[config.mk]
export PLATFORM = asap7
export DESIGN_NAME = vga_port_arbiter
export DESIGN_NICKNAME = d
export VERILOG_FILES = /design/src/rtl/vga_port_arbiter.sv
export SDC_FILE = /design/constraint.sdc
export NUM_CORES = 1
export LEC_CHECK = 0
export BUFFER_PORTS_ARGS = -buffer_cell BUFx4_ASAP7_75t_R
export CORE_MARGIN = 2.5
export CORE_UTILIZATION = 39
export CORNER = BC
export DETAILED_ROUTE_END_ITERATION = 12
export PLACE_DENSITY = 0.74
export SYNTH_ARGS = -nofsm -noshare
export SYNTH_HDL_FRONTEND = slang
export SYNTH_SLANG_ARGS = --single-unit
[constraint.sdc]
# times in ps, capacitances in fF
create_clock -name clock -period 150 [get_ports clock]
set_input_delay 30 -clock clock [delete_from_list [all_inputs] [get_ports clock]]
set_output_delay 30 -clock clock [all_outputs]
set_load 2 [all_outputs]
[src/rtl/vga_port_arbiter.sv]
// Round-robin arbiter sharing the VGA adapter write port between pixel engines; all outputs registered.
// Optional grant watchdog compiled in with ARB_WATCHDOG_EN (timeout is tied low otherwise).
module vga_port_arbiter #(
    parameter int NUM_REQ  = 3,
    parameter int X_W      = 8,
    parameter int Y_W      = 7,
    parameter int COLOUR_W = 3,
    parameter int MAX_HOLD = 20000
) (
    input  logic                         clock,
    input  logic                         reset,
    input  logic [NUM_REQ-1:0]           req,
    input  logic [NUM_REQ-1:0]           done,
    input  logic [NUM_REQ*X_W-1:0]       x_in,
    input  logic [NUM_REQ*Y_W-1:0]       y_in,
    input  logic [NUM_REQ*COLOUR_W-1:0]  colour_in,
    input  logic [NUM_REQ-1:0]           plot_in,
    output logic [NUM_REQ-1:0]           grant,
    output logic [X_W-1:0]               x,
    output logic [Y_W-1:0]               y,
    output logic [COLOUR_W-1:0]          colour,
    output logic                         plot,
    output logic                         busy,
    output logic                         timeout
);

    localparam int IDX_W = $clog2(NUM_REQ);

    localparam logic [1:0] S_IDLE    = 2'd0;
    localparam logic [1:0] S_GRANT   = 2'd1;
    localparam logic [1:0] S_RELEASE = 2'd2;

    if (NUM_REQ < 2 || MAX_HOLD < 2) begin : g_param_check
        $error("vga_port_arbiter: NUM_REQ and MAX_HOLD must both be at least 2");
    end

    logic [X_W-1:0]      x_arr   [NUM_REQ];
    logic [Y_W-1:0]      y_arr   [NUM_REQ];
    logic [COLOUR_W-1:0] col_arr [NUM_REQ];

    for (genvar i = 0; i < NUM_REQ; i++) begin : g_unpack
        assign x_arr[i]   = x_in[i*X_W +: X_W];
        assign y_arr[i]   = y_in[i*Y_W +: Y_W];
        assign col_arr[i] = colour_in[i*COLOUR_W +: COLOUR_W];
    end

    logic [1:0]          state_q, state_d;
    logic [IDX_W-1:0]    rr_q, rr_d;
    logic [IDX_W-1:0]    g_q, g_d;
    logic [NUM_REQ-1:0]  grant_q, grant_d;
    logic [X_W-1:0]      x_q, x_d;
    logic [Y_W-1:0]      y_q, y_d;
    logic [COLOUR_W-1:0] col_q, col_d;
    logic                plot_q, plot_d;

    logic                win_vld;
    logic [IDX_W-1:0]    win_idx;
    logic [IDX_W-1:0]    g_nxt;
    logic                expire;
    logic                release_evt;

    // Scan downward so the lowest offset from rr_q overwrites last and wins.
    always_comb begin
        int cand;
        cand    = 0;
        win_vld = |req;
        win_idx = '0;
        for (int k = NUM_REQ - 1; k >= 0; k--) begin
            cand = int'(rr_q) + k;
            if (cand >= NUM_REQ) begin
                cand = cand - NUM_REQ;
            end
            if (req[cand[IDX_W-1:0]]) begin
                win_idx = cand[IDX_W-1:0];
            end
        end
    end

    assign g_nxt       = (g_q == IDX_W'(NUM_REQ - 1)) ? '0 : g_q + 1'b1;
    assign release_evt = done[g_q] || !req[g_q] || expire;

`ifdef ARB_WATCHDOG_EN
    localparam int HOLD_W = $clog2(MAX_HOLD);

    logic [HOLD_W-1:0] hold_q, hold_d;
    logic              timeout_q, timeout_d;

    assign expire    = (state_q == S_GRANT) && (hold_q == HOLD_W'(MAX_HOLD - 1));
    assign hold_d    = (state_q == S_GRANT) ? hold_q + 1'b1 : '0;
    // A done landing on the expiry cycle is an ordinary release.
    assign timeout_d = expire && !done[g_q];
    assign timeout   = timeout_q;

    always_ff @(posedge clock or posedge reset) begin
        if (reset) begin
            hold_q    <= '0;
            timeout_q <= 1'b0;
        end else begin
            hold_q    <= hold_d;
            timeout_q <= timeout_d;
        end
    end
`else
    assign expire  = 1'b0;
    assign timeout = 1'b0;
`endif

    always_comb begin
        state_d = state_q;
        rr_d    = rr_q;
        g_d     = g_q;
        grant_d = grant_q;
        x_d     = x_q;
        y_d     = y_q;
        col_d   = col_q;
        plot_d  = 1'b0;
        case (state_q)
            S_IDLE: begin
                if (win_vld) begin
                    grant_d          = '0;
                    grant_d[win_idx] = 1'b1;
                    g_d              = win_idx;
                    state_d          = S_GRANT;
                end
            end
            S_GRANT: begin
                x_d    = x_arr[g_q];
                y_d    = y_arr[g_q];
                col_d  = col_arr[g_q];
                plot_d = plot_in[g_q];
                if (release_evt) begin
                    rr_d    = g_nxt;
                    state_d = S_RELEASE;
                end
            end
            S_RELEASE: begin
                grant_d = '0;
                state_d = S_IDLE;
            end
            default: begin
                grant_d = '0;
                state_d = S_IDLE;
            end
        endcase
    end

    always_ff @(posedge clock or posedge reset) begin
        if (reset) begin
            state_q <= S_IDLE;
            rr_q    <= '0;
            g_q     <= '0;
            grant_q <= '0;
            x_q     <= '0;
            y_q     <= '0;
            col_q   <= '0;
            plot_q  <= 1'b0;
        end else begin
            state_q <= state_d;
            rr_q    <= rr_d;
            g_q     <= g_d;
            grant_q <= grant_d;
            x_q     <= x_d;
            y_q     <= y_d;
            col_q   <= col_d;
            plot_q  <= plot_d;
        end
    end

    assign grant  = grant_q;
    assign x      = x_q;
    assign y      = y_q;
    assign colour = col_q;
    assign plot   = plot_q;
    assign busy   = (state_q == S_GRANT);

endmodule

# Word level (Yosys, flattened, before mapping)
# Cells that the tools add are included.
# W data, S select, Z words.
[totals] ff_bits=28 wordCells=75
[classes] addsub=6 n_lt_le_gt_ge=10 n_eq_ne=4 n_mux=36 bitwise_logic=2 reduce_logical=9
[op_table] cell="$mux W2" count=9
[op_table] cell="$bmux W8 S2" count=1
[op_table] cell="$mux W8" count=2
[op_table] cell="$lt A2 B3 Y1 const B" count=5
[op_table] cell="$bmux W7 S2" count=1
[op_table] cell="$mux W7" count=2
[op_table] cell="$bmux W1 S2" count=6
[op_table] cell="$mux W3" count=3
[op_table] cell="$mux W1" count=8
[op_table] cell="$reduce_and A2 Y1" count=4
[op_table] cell="$bmux W3 S2" count=1
[op_table] cell="$ge A3 B2 Y1 const B" count=2
[op_table] cell="$pmux W3 S2" count=1
[op_table] cell="$sub A2 B2 Y2 const B" count=3
[op_table] cell="$pmux W2 S2" count=1
[op_table] cell="$add A2 B1 Y3 const B" count=1
[op_table] cell="$add A2 B2 Y3 const B" count=1
[op_table] cell="$ge A3 B3 Y1 const B" count=1
[op_table] cell="$not A2 Y3" count=1
[op_table] cell="$reduce_or A3 Y1" count=1
[op_table] cell="$add A2 B1 Y2 const B" count=1
[op_table] cell="$demux W1 S2" count=1
[op_table] cell="$eq A2 B1 Y1 const B" count=1
[op_table] cell="$eq A2 B2 Y1 const B" count=1
[op_table] cell="9 further kinds" count=9

# Logic depth before layout (Yosys ltp)
# Gate-level depths: netlist of the first run.
[depth] depth_word=14 mapped_depth=6 depth_no_buf=5

# Least setup slack after synthesis of the first run
# No wires, ideal clock.
[synth_path] kind="reg-to-reg" start="register g_q[0]" end="register rr_q[1]" setup_time_ps=15.4 arrival_ps=154.8 setup_slack_ps=-20.2 path_stages_with_launch=6 n_path_buf=0 period_less_slack_ps=170.2 path_cell_list="DFFASRHQNx1 -> AND2x2 -> AO21x1 -> AO33x2 -> OR4x1 -> OAI21x1"
[synth_via] elab_chain_len=5 word_cells_on_any_way=10 classes_between="add/sub: 1; eq/ne: 1; mux: 5; reduce/logical: 3"
[synth_rtl] item="start: declaration" line="49" source="logic [IDX_W-1:0] g_q, g_d;"
[synth_rtl] item="start signal: assignment" line="160" source="g_q <= g_d;"
[synth_rtl] item="$bmux W1 S2" line="80" source="assign release_evt = done[g_q] || !req[g_q] || expire;"
[synth_rtl] item="$mux W1 (implied by the code)" line="80"
[synth_rtl] item="$logic_not A1 Y1" line="80"
[synth_rtl] item="$logic_or A1 B1 Y1" line="80"
[synth_rtl] item="$reduce_and A2 Y1 (no line)"
[synth_rtl] item="end signal: assignment" line="159" source="rr_q <= rr_d;"
[synth_rtl] item="end: declaration" line="48" source="logic [IDX_W-1:0] rr_q, rr_d;"
# Several ways; a longest one is shown, not always the timed one. The select of a mux whose other input is x is not followed.
# A chain may end at the register's enable or synchronous reset.

# Final worst setup path of the first run
[layout_path] start="register g_q[0]" end="register rr_q[0]"
# The elaborated chain is that of the path after synthesis.

==> impl_metrics.env, run 1 <==
export IMPL_p_leak_nw=20.2
export IMPL_r2r_start="g_q[0]"
export IMPL_slew_headroom_pct=78.5
export IMPL_fin_crit_sh_pct=118
export IMPL_num_io_pins=89
export IMPL_cp_num_buf_inv=1
export IMPL_drv_cap=0
export IMPL_cts_clk_slew_worst_paths_ps=35
export IMPL_rsz0062_at_grt="yes"
export IMPL_worst_ir_drop_vdd_uv=12700
export IMPL_yosys_warnings=1
export IMPL_grt_pass1_wl_um=1110
export IMPL_routed_wl_um=745
export IMPL_cp_arrival_ps=204
export IMPL_fin_area_um2=38.2
export IMPL_post_route_util_pct=64.5
export IMPL_path_cells="AND2x2 -> AO21x1 -> AO33x2 -> BUFx6f -> NOR2x2 -> OA21x2"
export IMPL_clk_latency_ps=40
export IMPL_rows=28
export IMPL_port_buffers=87
export IMPL_max_stage_delay_ps=61
export IMPL_dp_hpwl_um=630
export IMPL_final_max_slew_violation_count=0
export IMPL_grt_max_degree=29
export IMPL_fin_crit_ps=177
export IMPL_ys_types=22
export IMPL_synth_seq_cells=28
export IMPL_die_y_um=12.9
export IMPL_max_freq_mhz=5640
export IMPL_cp_top_family="compound AO/OA/AOI/OAI gates"
export IMPL_endpoint_kind="flip-flop"
export IMPL_routed_via_density=5.83
export IMPL_ant_nets=0
export IMPL_min_path_type="in2async"
export IMPL_dp_cells=361
export IMPL_avgSynthCellArea_um2=0.134
export IMPL_cts_buffer_depth=2
export IMPL_die_area_um2=166
export IMPL_core_um2=59.2
export IMPL_r2r_cells=6
export IMPL_vias=2156
export IMPL_firstDrtPassIters=4
export IMPL_area_delta_synth_final_pct=57.1
export IMPL_r2r_end="rr_q[0]"
export IMPL_violations="setup timing"
export IMPL_grt_total_usage_pct=5.32
export IMPL_drc=0
export IMPL_hold_viol=0
export IMPL_drive_above_1_share_pct=53.8
export IMPL_numCtsBuffers=3
export IMPL_critPathSlowestCell="DFFASRHQNx1"
export IMPL_finClkSkew_ps=4.78
export IMPL_cts_sinks=28
export IMPL_drt_iter0_drc=95
export IMPL_regToRegSetupSlack_ps=-27
export IMPL_final_nets=380
export IMPL_num_antenna_cells=0
export IMPL_fillers=341
export IMPL_synthArstFlopShare_pct=100
export IMPL_cts_root_buf="BUFx2"
export IMPL_cp_required_ps=177
export IMPL_critPathMaxFanout=6
export IMPL_status="complete, but fails checks"
export IMPL_instances_no_fill=370
export IMPL_setup_ws_ps=-27.3
export IMPL_routed_wire_length_per_instance_um=2.01
export IMPL_grt_pass1_vias=2138
export IMPL_synth_cells=181
export IMPL_worst_slew_pin_slew_ps=68.9
export IMPL_worst_setup_path_start_kind="flip-flop"
export IMPL_htreeDepth=1
export IMPL_power_density_nw_per_um2=55900
export IMPL_synth_seq_area_share_pct=43.7
export IMPL_critical_path_class="reg2reg"
export IMPL_cts_tree="built"
export IMPL_hold_buffers=0
export IMPL_netlist_area_um2=24.3
export IMPL_finalSetupViolCount=24
export IMPL_die_x_um=12.9
export IMPL_initial_core_util_pct=41.0
export IMPL_place_congestion=0.530
export IMPL_overflow=0
export IMPL_place_area_um2=37.1
export IMPL_synthFlopType="DFFASRHQNx1"
-- placed cells by master (no fill, tap or decap), types with 2 or more instances in the layout --
cell type    instances
NAND2x1              4
OR3x1                2
BUFx2                3
DFFASRHQNx1         28
OA21x2              21
INVx1               30
INVx2                2
BUFx3               24
OAI22x1              3
AND2x2              24
BUFx4               82
AO32x1               2
AO21x1              22
BUFx6f               4
TIEHIx1             28
AO221x1             19
BUFx4f               5
-- power breakdown --
| part | total [mW] | switching, mW | internal (mW) |
|---|---|---|---|
| registers | 0.564 | 0.0633 | 0.501 |
| clock network | 0.120 | 0.0884 | 0.0317 |
| logic | 1.45 | 0.611 | 0.839 |
| total | 2.13 | 0.762 | 1.37 |
-- cell usage after synthesis (2+ instances only) --
master / count / share of area (%)
AND2x2: 25 / 9.0
AO221x1: 19 / 11
DFFASRHQNx1: 28 / 44
OR3x1: 2 / 0.72
AO21x1: 22 / 7.9
OA21x2: 21 / 8.8
INVx1: 32 / 5.8
AO32x1: 2 / 0.96
NAND2x1: 4 / 1.4
BUFx2: 12 / 3.6
OAI22x1: 3 / 1.8
-- flip-flops by register name, indices dropped and copies added (netlist names) --
| register | flops |
|---|---|
| x | 8 |
| g_q | 2 |
| grant | 3 |
| state_q | 2 |
| y | 7 |
| rr_q | 2 |
| colour | 3 |
| plot | 1 |
-- metal layers --
metal	vias to the layer above	global-route usage (%)	share of wire [%]	wire length, µm
M1	858	-	-	-
M2	1075	9.73	30	225
M3	157	9.41	42	314
M4	66	2.30	12	86
M5	0	5.00	16	118
M6	0	0	0	0
M7	-	0	0	0
-- worst max path at each step --
stage | endpoint | startpoint | cells past startpoint | slack, ps
3_3_place_gp | rr_q[0] | g_q[0] | 6 | -20
2_1_floorplan | rr_q[1] | g_q[0] | 5 | -20
3_5_place_dp | rr_q[0] | g_q[0] | 6 | -24
4_1_cts | rr_q[1] | g_q[0] | 5 | -27
6_report | rr_q[0] | g_q[0] | 6 | -27
5_1_grt | rr_q[1] | g_q[0] | 7 | -32
-- logic make-up after synthesis --
group | count (synthesis) | share of synthesized area (%)
buffers and inverters | 45 | 9.72
and+or+nand+nor | 35 | 13.2
other | 2 | 0.360
AOI/OAI and AO/OA | 71 | 33.0
DFF | 28 | 43.7
-- area by class of cell --
type	count	area [µm²]	area share, %
Tap cell	56	1.63	4.28
Tie cell	29	1.27	3.32
Inverter	32	1.43	3.74
Multi-Input combinational cell	106	11.3	29.6
Sequential cell	28	10.6	27.8
Clock buffer	3	0.219	0.573
Timing Repair Buffer	115	11.6	30.5
Clock inverter	1	0.0729	0.191
-- worst register-to-register path, stage by stage, from the launching register on --
cell and delay, ps:
DFFASRHQNx1 61, AND2x2 22, AO21x1 15, AO33x2 31, BUFx6f 15, NOR2x2 7, OA21x2 15
-- stage by stage --
stage | hold WS, ps | setup TNS, ps | setup WS [ps] | power (mW)
finish | 11.5 | -355 | -27.3 | 2.13
global route | 10.7 | -473 | -32.2 | 2.22
CTS | 12.0 | -382 | -27.4 | 2.11
detailed placement | 38.5 | -393 | -23.8 | 1.98
global placement | 38.6 | -327 | -19.6 | 1.96
floorplan | 37.4 | -140 | -19.8 | 1.50
-- repair_timing --
action                                  CTS  global route
endpoints found under the setup margin   26            31
setup buffers                             1             5
pin swaps                                 4             2
endpoints found under the hold margin     0             0
gates resized for setup                   6             6
No activity file was read; power rests on OpenSTA's default activity.
==> inputs of run 2 (changes only) <==
- GPL_ROUTABILITY_DRIVEN: unset -> 0
- GPL_TIMING_DRIVEN: unset -> 0
==> run 2 against run 1 <==
The flow still finishes with violations (setup timing). Flip-flop and latch count is the same. Total power rose by 4.7%. Hold slack better by 2.2 ps. Critical path type unchanged. Largest cell class unchanged. Largest power group unchanged.
==> impl_metrics.env, run 2 (same netlist as run 1, synthesis figures left out) <==
export IMPL_fin_crit_ps=183
export IMPL_slew_headroom_pct=44.0
export IMPL_final_nets=383
export IMPL_final_common_cell="BUFx4"
export IMPL_critPathMaxFanout=5
export IMPL_numCtsBuffers=3
export IMPL_finClkSkew_ps=4.74
export IMPL_grt_total_usage_pct=5.25
export IMPL_hold_ws_ps=13.7
export IMPL_cts_tree="built"
export IMPL_largest_reg_flops=8
export IMPL_regToRegSetupSlack_ps=-33
export IMPL_rsz0062_at_grt="yes"
export IMPL_worst_slew_pin_slew_ps=179
export IMPL_min_path_type="in2reg"
export IMPL_overflow=0
export IMPL_die_x_um=12.9
export IMPL_critical_path_class="reg2reg"
export IMPL_routed_via_density=6.05
export IMPL_cts_buffer_depth=2
export IMPL_place_area_um2=36.1
export IMPL_grt_pass1_vias=2135
export IMPL_routed_wl_um=755
export IMPL_max_freq_mhz=5450
export IMPL_clk_latency_ps=39
export IMPL_m4_length_um=83
export IMPL_setup_ws_ps=-33.4
export IMPL_holdPathEnd="grant[0]"
export IMPL_critPathSlowestCell="DFFASRHQNx1"
export IMPL_m2_length_um=223
export IMPL_routed_wire_length_per_instance_um=2.02
export IMPL_worst_setup_path_start_kind="flip-flop"
export IMPL_min_from="req[2]"
export IMPL_p_leak_nw=21.5
export IMPL_cp_required_ps=175
export IMPL_r2r_cells=5
export IMPL_cts_root_buf="BUFx2"
export IMPL_dr_wl_m3_um=333
export IMPL_rows=28
export IMPL_path_cells="AND2x2 -> AO21x1 -> AO33x2 -> OR4x1 -> OAI21x1"
export IMPL_total_power_mw=2.23
export IMPL_status="complete, but fails checks"
export IMPL_max_stage_delay_ps=60
export IMPL_firstDrtPassIters=4
export IMPL_drive_above_1_share_pct=54.6
export IMPL_port_buffers=87
export IMPL_ant_nets=0
export IMPL_dp_hpwl_um=618
export IMPL_holdPathStages=3
export IMPL_cts_clk_slew_worst_paths_ps=35
export IMPL_vias=2255
export IMPL_r2r_end="rr_q[1]"
export IMPL_drt_iter0_drc=79
export IMPL_violations="setup timing"
export IMPL_grt_max_degree=29
export IMPL_hold_viol=0
export IMPL_fin_tns_setup_ps=-462
export IMPL_initial_core_util_pct=41.0
export IMPL_power_density_nw_per_um2=57000
export IMPL_drv_cap=0
export IMPL_htreeDepth=1
export IMPL_post_route_util_pct=66.3
export IMPL_dp_cells=351
export IMPL_core_um2=59.2
export IMPL_area_delta_synth_final_pct=61.5
export IMPL_num_io_pins=89
export IMPL_endpoint_kind="flip-flop"
export IMPL_instances_no_fill=373
export IMPL_num_antenna_cells=0
export IMPL_cp_arrival_ps=208
export IMPL_cts_sinks=28
export IMPL_fin_area_um2=39.2
export IMPL_grt_pass1_wl_um=1110
export IMPL_r2r_start="g_q[0]"
export IMPL_drc=0
export IMPL_finalSetupViolCount=23
export IMPL_fillers=335
export IMPL_fin_crit_sh_pct=122
export IMPL_worst_ir_drop_vdd_uv=13200
export IMPL_final_max_slew_violation_count=0
export IMPL_die_area_um2=166
export IMPL_die_y_um=12.9
export IMPL_dpl_worst_slack_ps=-30.5
export IMPL_final_cell_mix="BUFx4 (85), INVx1 (29), DFFASRHQNx1 (28), TIEHIx1 (28), AO21x1 (22)"
-- run 2: worst max path at each step --
stage	startpoint	endpoint	slack (ps)	depth (start not counted)
after floorplan	g_q[0]	rr_q[1]	-20	5
after CTS	g_q[0]	rr_q[1]	-32	5
after global placement	g_q[0]	rr_q[1]	-29	5
final	g_q[0]	rr_q[1]	-33	5
after detailed placement	g_q[0]	rr_q[1]	-30	5
after global routing	g_q[0]	rr_q[1]	-37	5
-- run 2: timing repair --
action | CTS | global route
pin swaps | 1 | 3
gates cloned | 0 | 3
endpoints found under the setup margin | 25 | 27
hold buffers | 0 | 0
setup buffers | 7 | 8
resized for setup | 8 | 28
-- run 2: final cells by class --
cell class	instances	area, µm²	share of cell area [%]
multi-input combinational	106	11.9	30.3
sequential	28	10.6	27.1
timing repair buffer	105	10.6	27.1
tap	56	1.63	4.16
inverter	32	1.44	3.68
buffer	13	1.39	3.53
tie	29	1.27	3.23
clock buffer	4	0.394	1.00
-- run 2: where the power goes --
part	switching (mW)	leakage, nW	internal, mW
registers	0.0604	3.30	0.501
logic	0.638	17.9	0.894
clock network	0.0827	0.283	0.0576
-- run 2: routing by layer --
| layer | vias up | track usage, % | part of all wire, % |
|---|---|---|---|
| M3 | 164 | 9.10 | 44 |
| M2 | 1155 | 9.68 | 30 |
| M1 | 864 | - | - |
| M6 | 0 | 0 | 0 |
| M7 | - | 0 | 0 |
| M5 | 0 | 5.05 | 15 |
| M4 | 72 | 2.32 | 11 |
-- run 2: critical path, delay by kind of cell (launching register included) --
family,cells,cell delay (ps)
flops,1,60
simple gates,2,53
compound gates,3,56
==> inputs of run 3 (changes only) <==
- HOLD_SLACK_MARGIN: unset -> 15.0
==> run 3 against run 2 <==
The run still ends with setup timing unresolved. Via count shrank 0.27%. Wire length is 0.13% lower. Design area is 0.19% higher. Non-clock buffer count increased by 1. Sequential share of layout area shrank 0.050 points. Worst setup slack got worse by 0.14 ps. Clock skew grew 0.076 ps.
==> impl_metrics.env, run 3 (same netlist as run 1, synthesis figures left out) <==
export IMPL_status="complete, but fails checks"
export IMPL_violations="setup timing"
export IMPL_num_antenna_cells=0
export IMPL_htreeDepth=1
export IMPL_hold_viol=0
export IMPL_rows=28
export IMPL_holdPathStages=3
export IMPL_cts_clk_slew_worst_paths_ps=35
export IMPL_cts_buffer_depth=2
export IMPL_hold_ws_ps=20.8
export IMPL_finClkSkew_ps=4.82
export IMPL_final_common_cell="BUFx4"
export IMPL_max_stage_delay_ps=60
export IMPL_routed_via_density=6.01
export IMPL_path_cells="AND2x2 -> AO21x1 -> AO33x2 -> OR4x1 -> OAI21x1"
export IMPL_endpoint_kind="flip-flop"
export IMPL_cp_required_ps=175
export IMPL_p_clk_share_pct=6.3
export IMPL_final_nets=384
export IMPL_die_y_um=12.9
export IMPL_firstDrtPassIters=4
export IMPL_numCtsBuffers=3
export IMPL_swShare_pct=35.0
export IMPL_routed_wl_um=754
export IMPL_drive_above_1_share_pct=54.7
export IMPL_clk_latency_ps=39
export IMPL_drv_cap=0
export IMPL_rsz0062_at_grt="yes"
export IMPL_overflow=0
export IMPL_core_um2=59.2
export IMPL_slew_headroom_pct=44.6
export IMPL_grt_pass1_vias=2134
export IMPL_worstSetupPathDepth=5
export IMPL_p_int_mw=1.45
export IMPL_grt_total_usage_pct=5.24
export IMPL_worst_slew_pin_slew_ps=177
export IMPL_drc=0
export IMPL_grt_pass1_wl_um=1110
export IMPL_vias=2249
export IMPL_dp_hpwl_um=618
export IMPL_cp_arrival_ps=208
export IMPL_min_path_type="in2reg"
export IMPL_critPathSlowestCell="DFFASRHQNx1"
export IMPL_drt_iter0_drc=89
export IMPL_critPathMaxFanout=5
export IMPL_fin_crit_sh_pct=122
export IMPL_post_route_util_pct=66.4
export IMPL_routed_wire_length_per_instance_um=2.02
export IMPL_ant_nets=0
export IMPL_die_x_um=12.9
export IMPL_finalSetupViolCount=23
export IMPL_area_delta_synth_final_pct=61.8
export IMPL_instances_no_fill=374
export IMPL_critical_path_class="reg2reg"
export IMPL_pwr_share_seq_pct=25.1
export IMPL_fin_crit_ps=184
export IMPL_worst_ir_drop_vdd_uv=13200
export IMPL_r2r_cells=5
export IMPL_p_leak_nw=21.5
export IMPL_cts_tree="built"
export IMPL_final_max_slew_violation_count=0
export IMPL_port_buffers=87
export IMPL_largest_reg_flops=8
export IMPL_place_area_um2=36.1
export IMPL_total_power_mw=2.24
export IMPL_dp_cells=351
export IMPL_cts_root_buf="BUFx2"
export IMPL_max_freq_mhz=5450
export IMPL_power_frac_comb_pct=68.6
export IMPL_setup_ws_ps=-33.5
export IMPL_worst_setup_path_start_kind="flip-flop"
export IMPL_num_io_pins=89
export IMPL_power_switching_mw=0.782
export IMPL_cts_sinks=28
export IMPL_power_density_nw_per_um2=56900
export IMPL_cp_num_buf_inv=0
export IMPL_final_cell_mix="BUFx4 (85), INVx1 (29), DFFASRHQNx1 (28), TIEHIx1 (28), AO21x1 (22)"
export IMPL_grt_max_degree=29
export IMPL_fin_area_um2=39.3
export IMPL_die_area_um2=166
export IMPL_initial_core_util_pct=41.0
export IMPL_cp_top_family="flip-flops"
run 3: per-stage QoR:
| step | TNS [ps] | setup WS (ps) |
|---|---|---|
| after floorplan | -140 | -19.8 |
| after global placement | -414 | -29.0 |
| after detailed placement | -445 | -30.5 |
| after CTS | -422 | -32.1 |
| after global routing | -541 | -36.8 |
| final | -465 | -33.5 |
run 3: final timing paths:
path / from / to / slack, ps
setup / recovery: g_q[0] / rr_q[1] / -34
hold / removal: x_in[17] / x[1] / 21
setup reg to reg: g_q[0] / rr_q[1] / -34
hold reg to reg: grant[2] / grant[2] / 48
max in group asynchronous: reset / colour[1] / 83
min in group asynchronous: reset / plot / 32
run 3: what timing repair did:
item                       in CTS  in global routing
hold buffers                    1                  0
pin swaps                       1                  3
cloned                          0                  3
setup buffers                   7                  8
setup endpoints to repair      25                 27
hold endpoints to repair        1                  0
resized for setup               8                 28
run 3: area by class of cell:
class | count | area (µm²)
sequential | 28 | 10.6
clock buffer | 4 | 0.394
tie | 29 | 1.27
timing repair buffer | 106 | 10.7
tap | 56 | 1.63
fill | 333 | 19.9
inverter | 32 | 1.44
multi-input combinational | 106 | 11.9
buffer | 13 | 1.39
run 3: power by group through the flow:
| stage | sequential [mW] | clock [mW] | combinational, mW |
|---|---|---|---|
| after floorplan | 0.581 | 0 | 0.917 |
| after global placement | 0.589 | 0 | 1.28 |
| after detailed placement | 0.592 | 0 | 1.28 |
| after CTS | 0.562 | 0.142 | 1.38 |
| after global routing | 0.570 | 0.150 | 1.60 |
| final | 0.562 | 0.141 | 1.53 |
run 3: worst min-delay path: stages:
cell and delay (ps):
BUFx4 15, AO221x1 18, OA21x2 12
run 3: per-layer routing:
layer	part of all wire, %	track usage (%)	wire, µm	up-vias
M7	0	0	0	-
M3	43	9.10	327	157
M1	-	-	-	866
M5	16	5.05	120	0
M6	0	0	0	0
M4	11	2.23	82	72
M2	30	9.75	224	1154
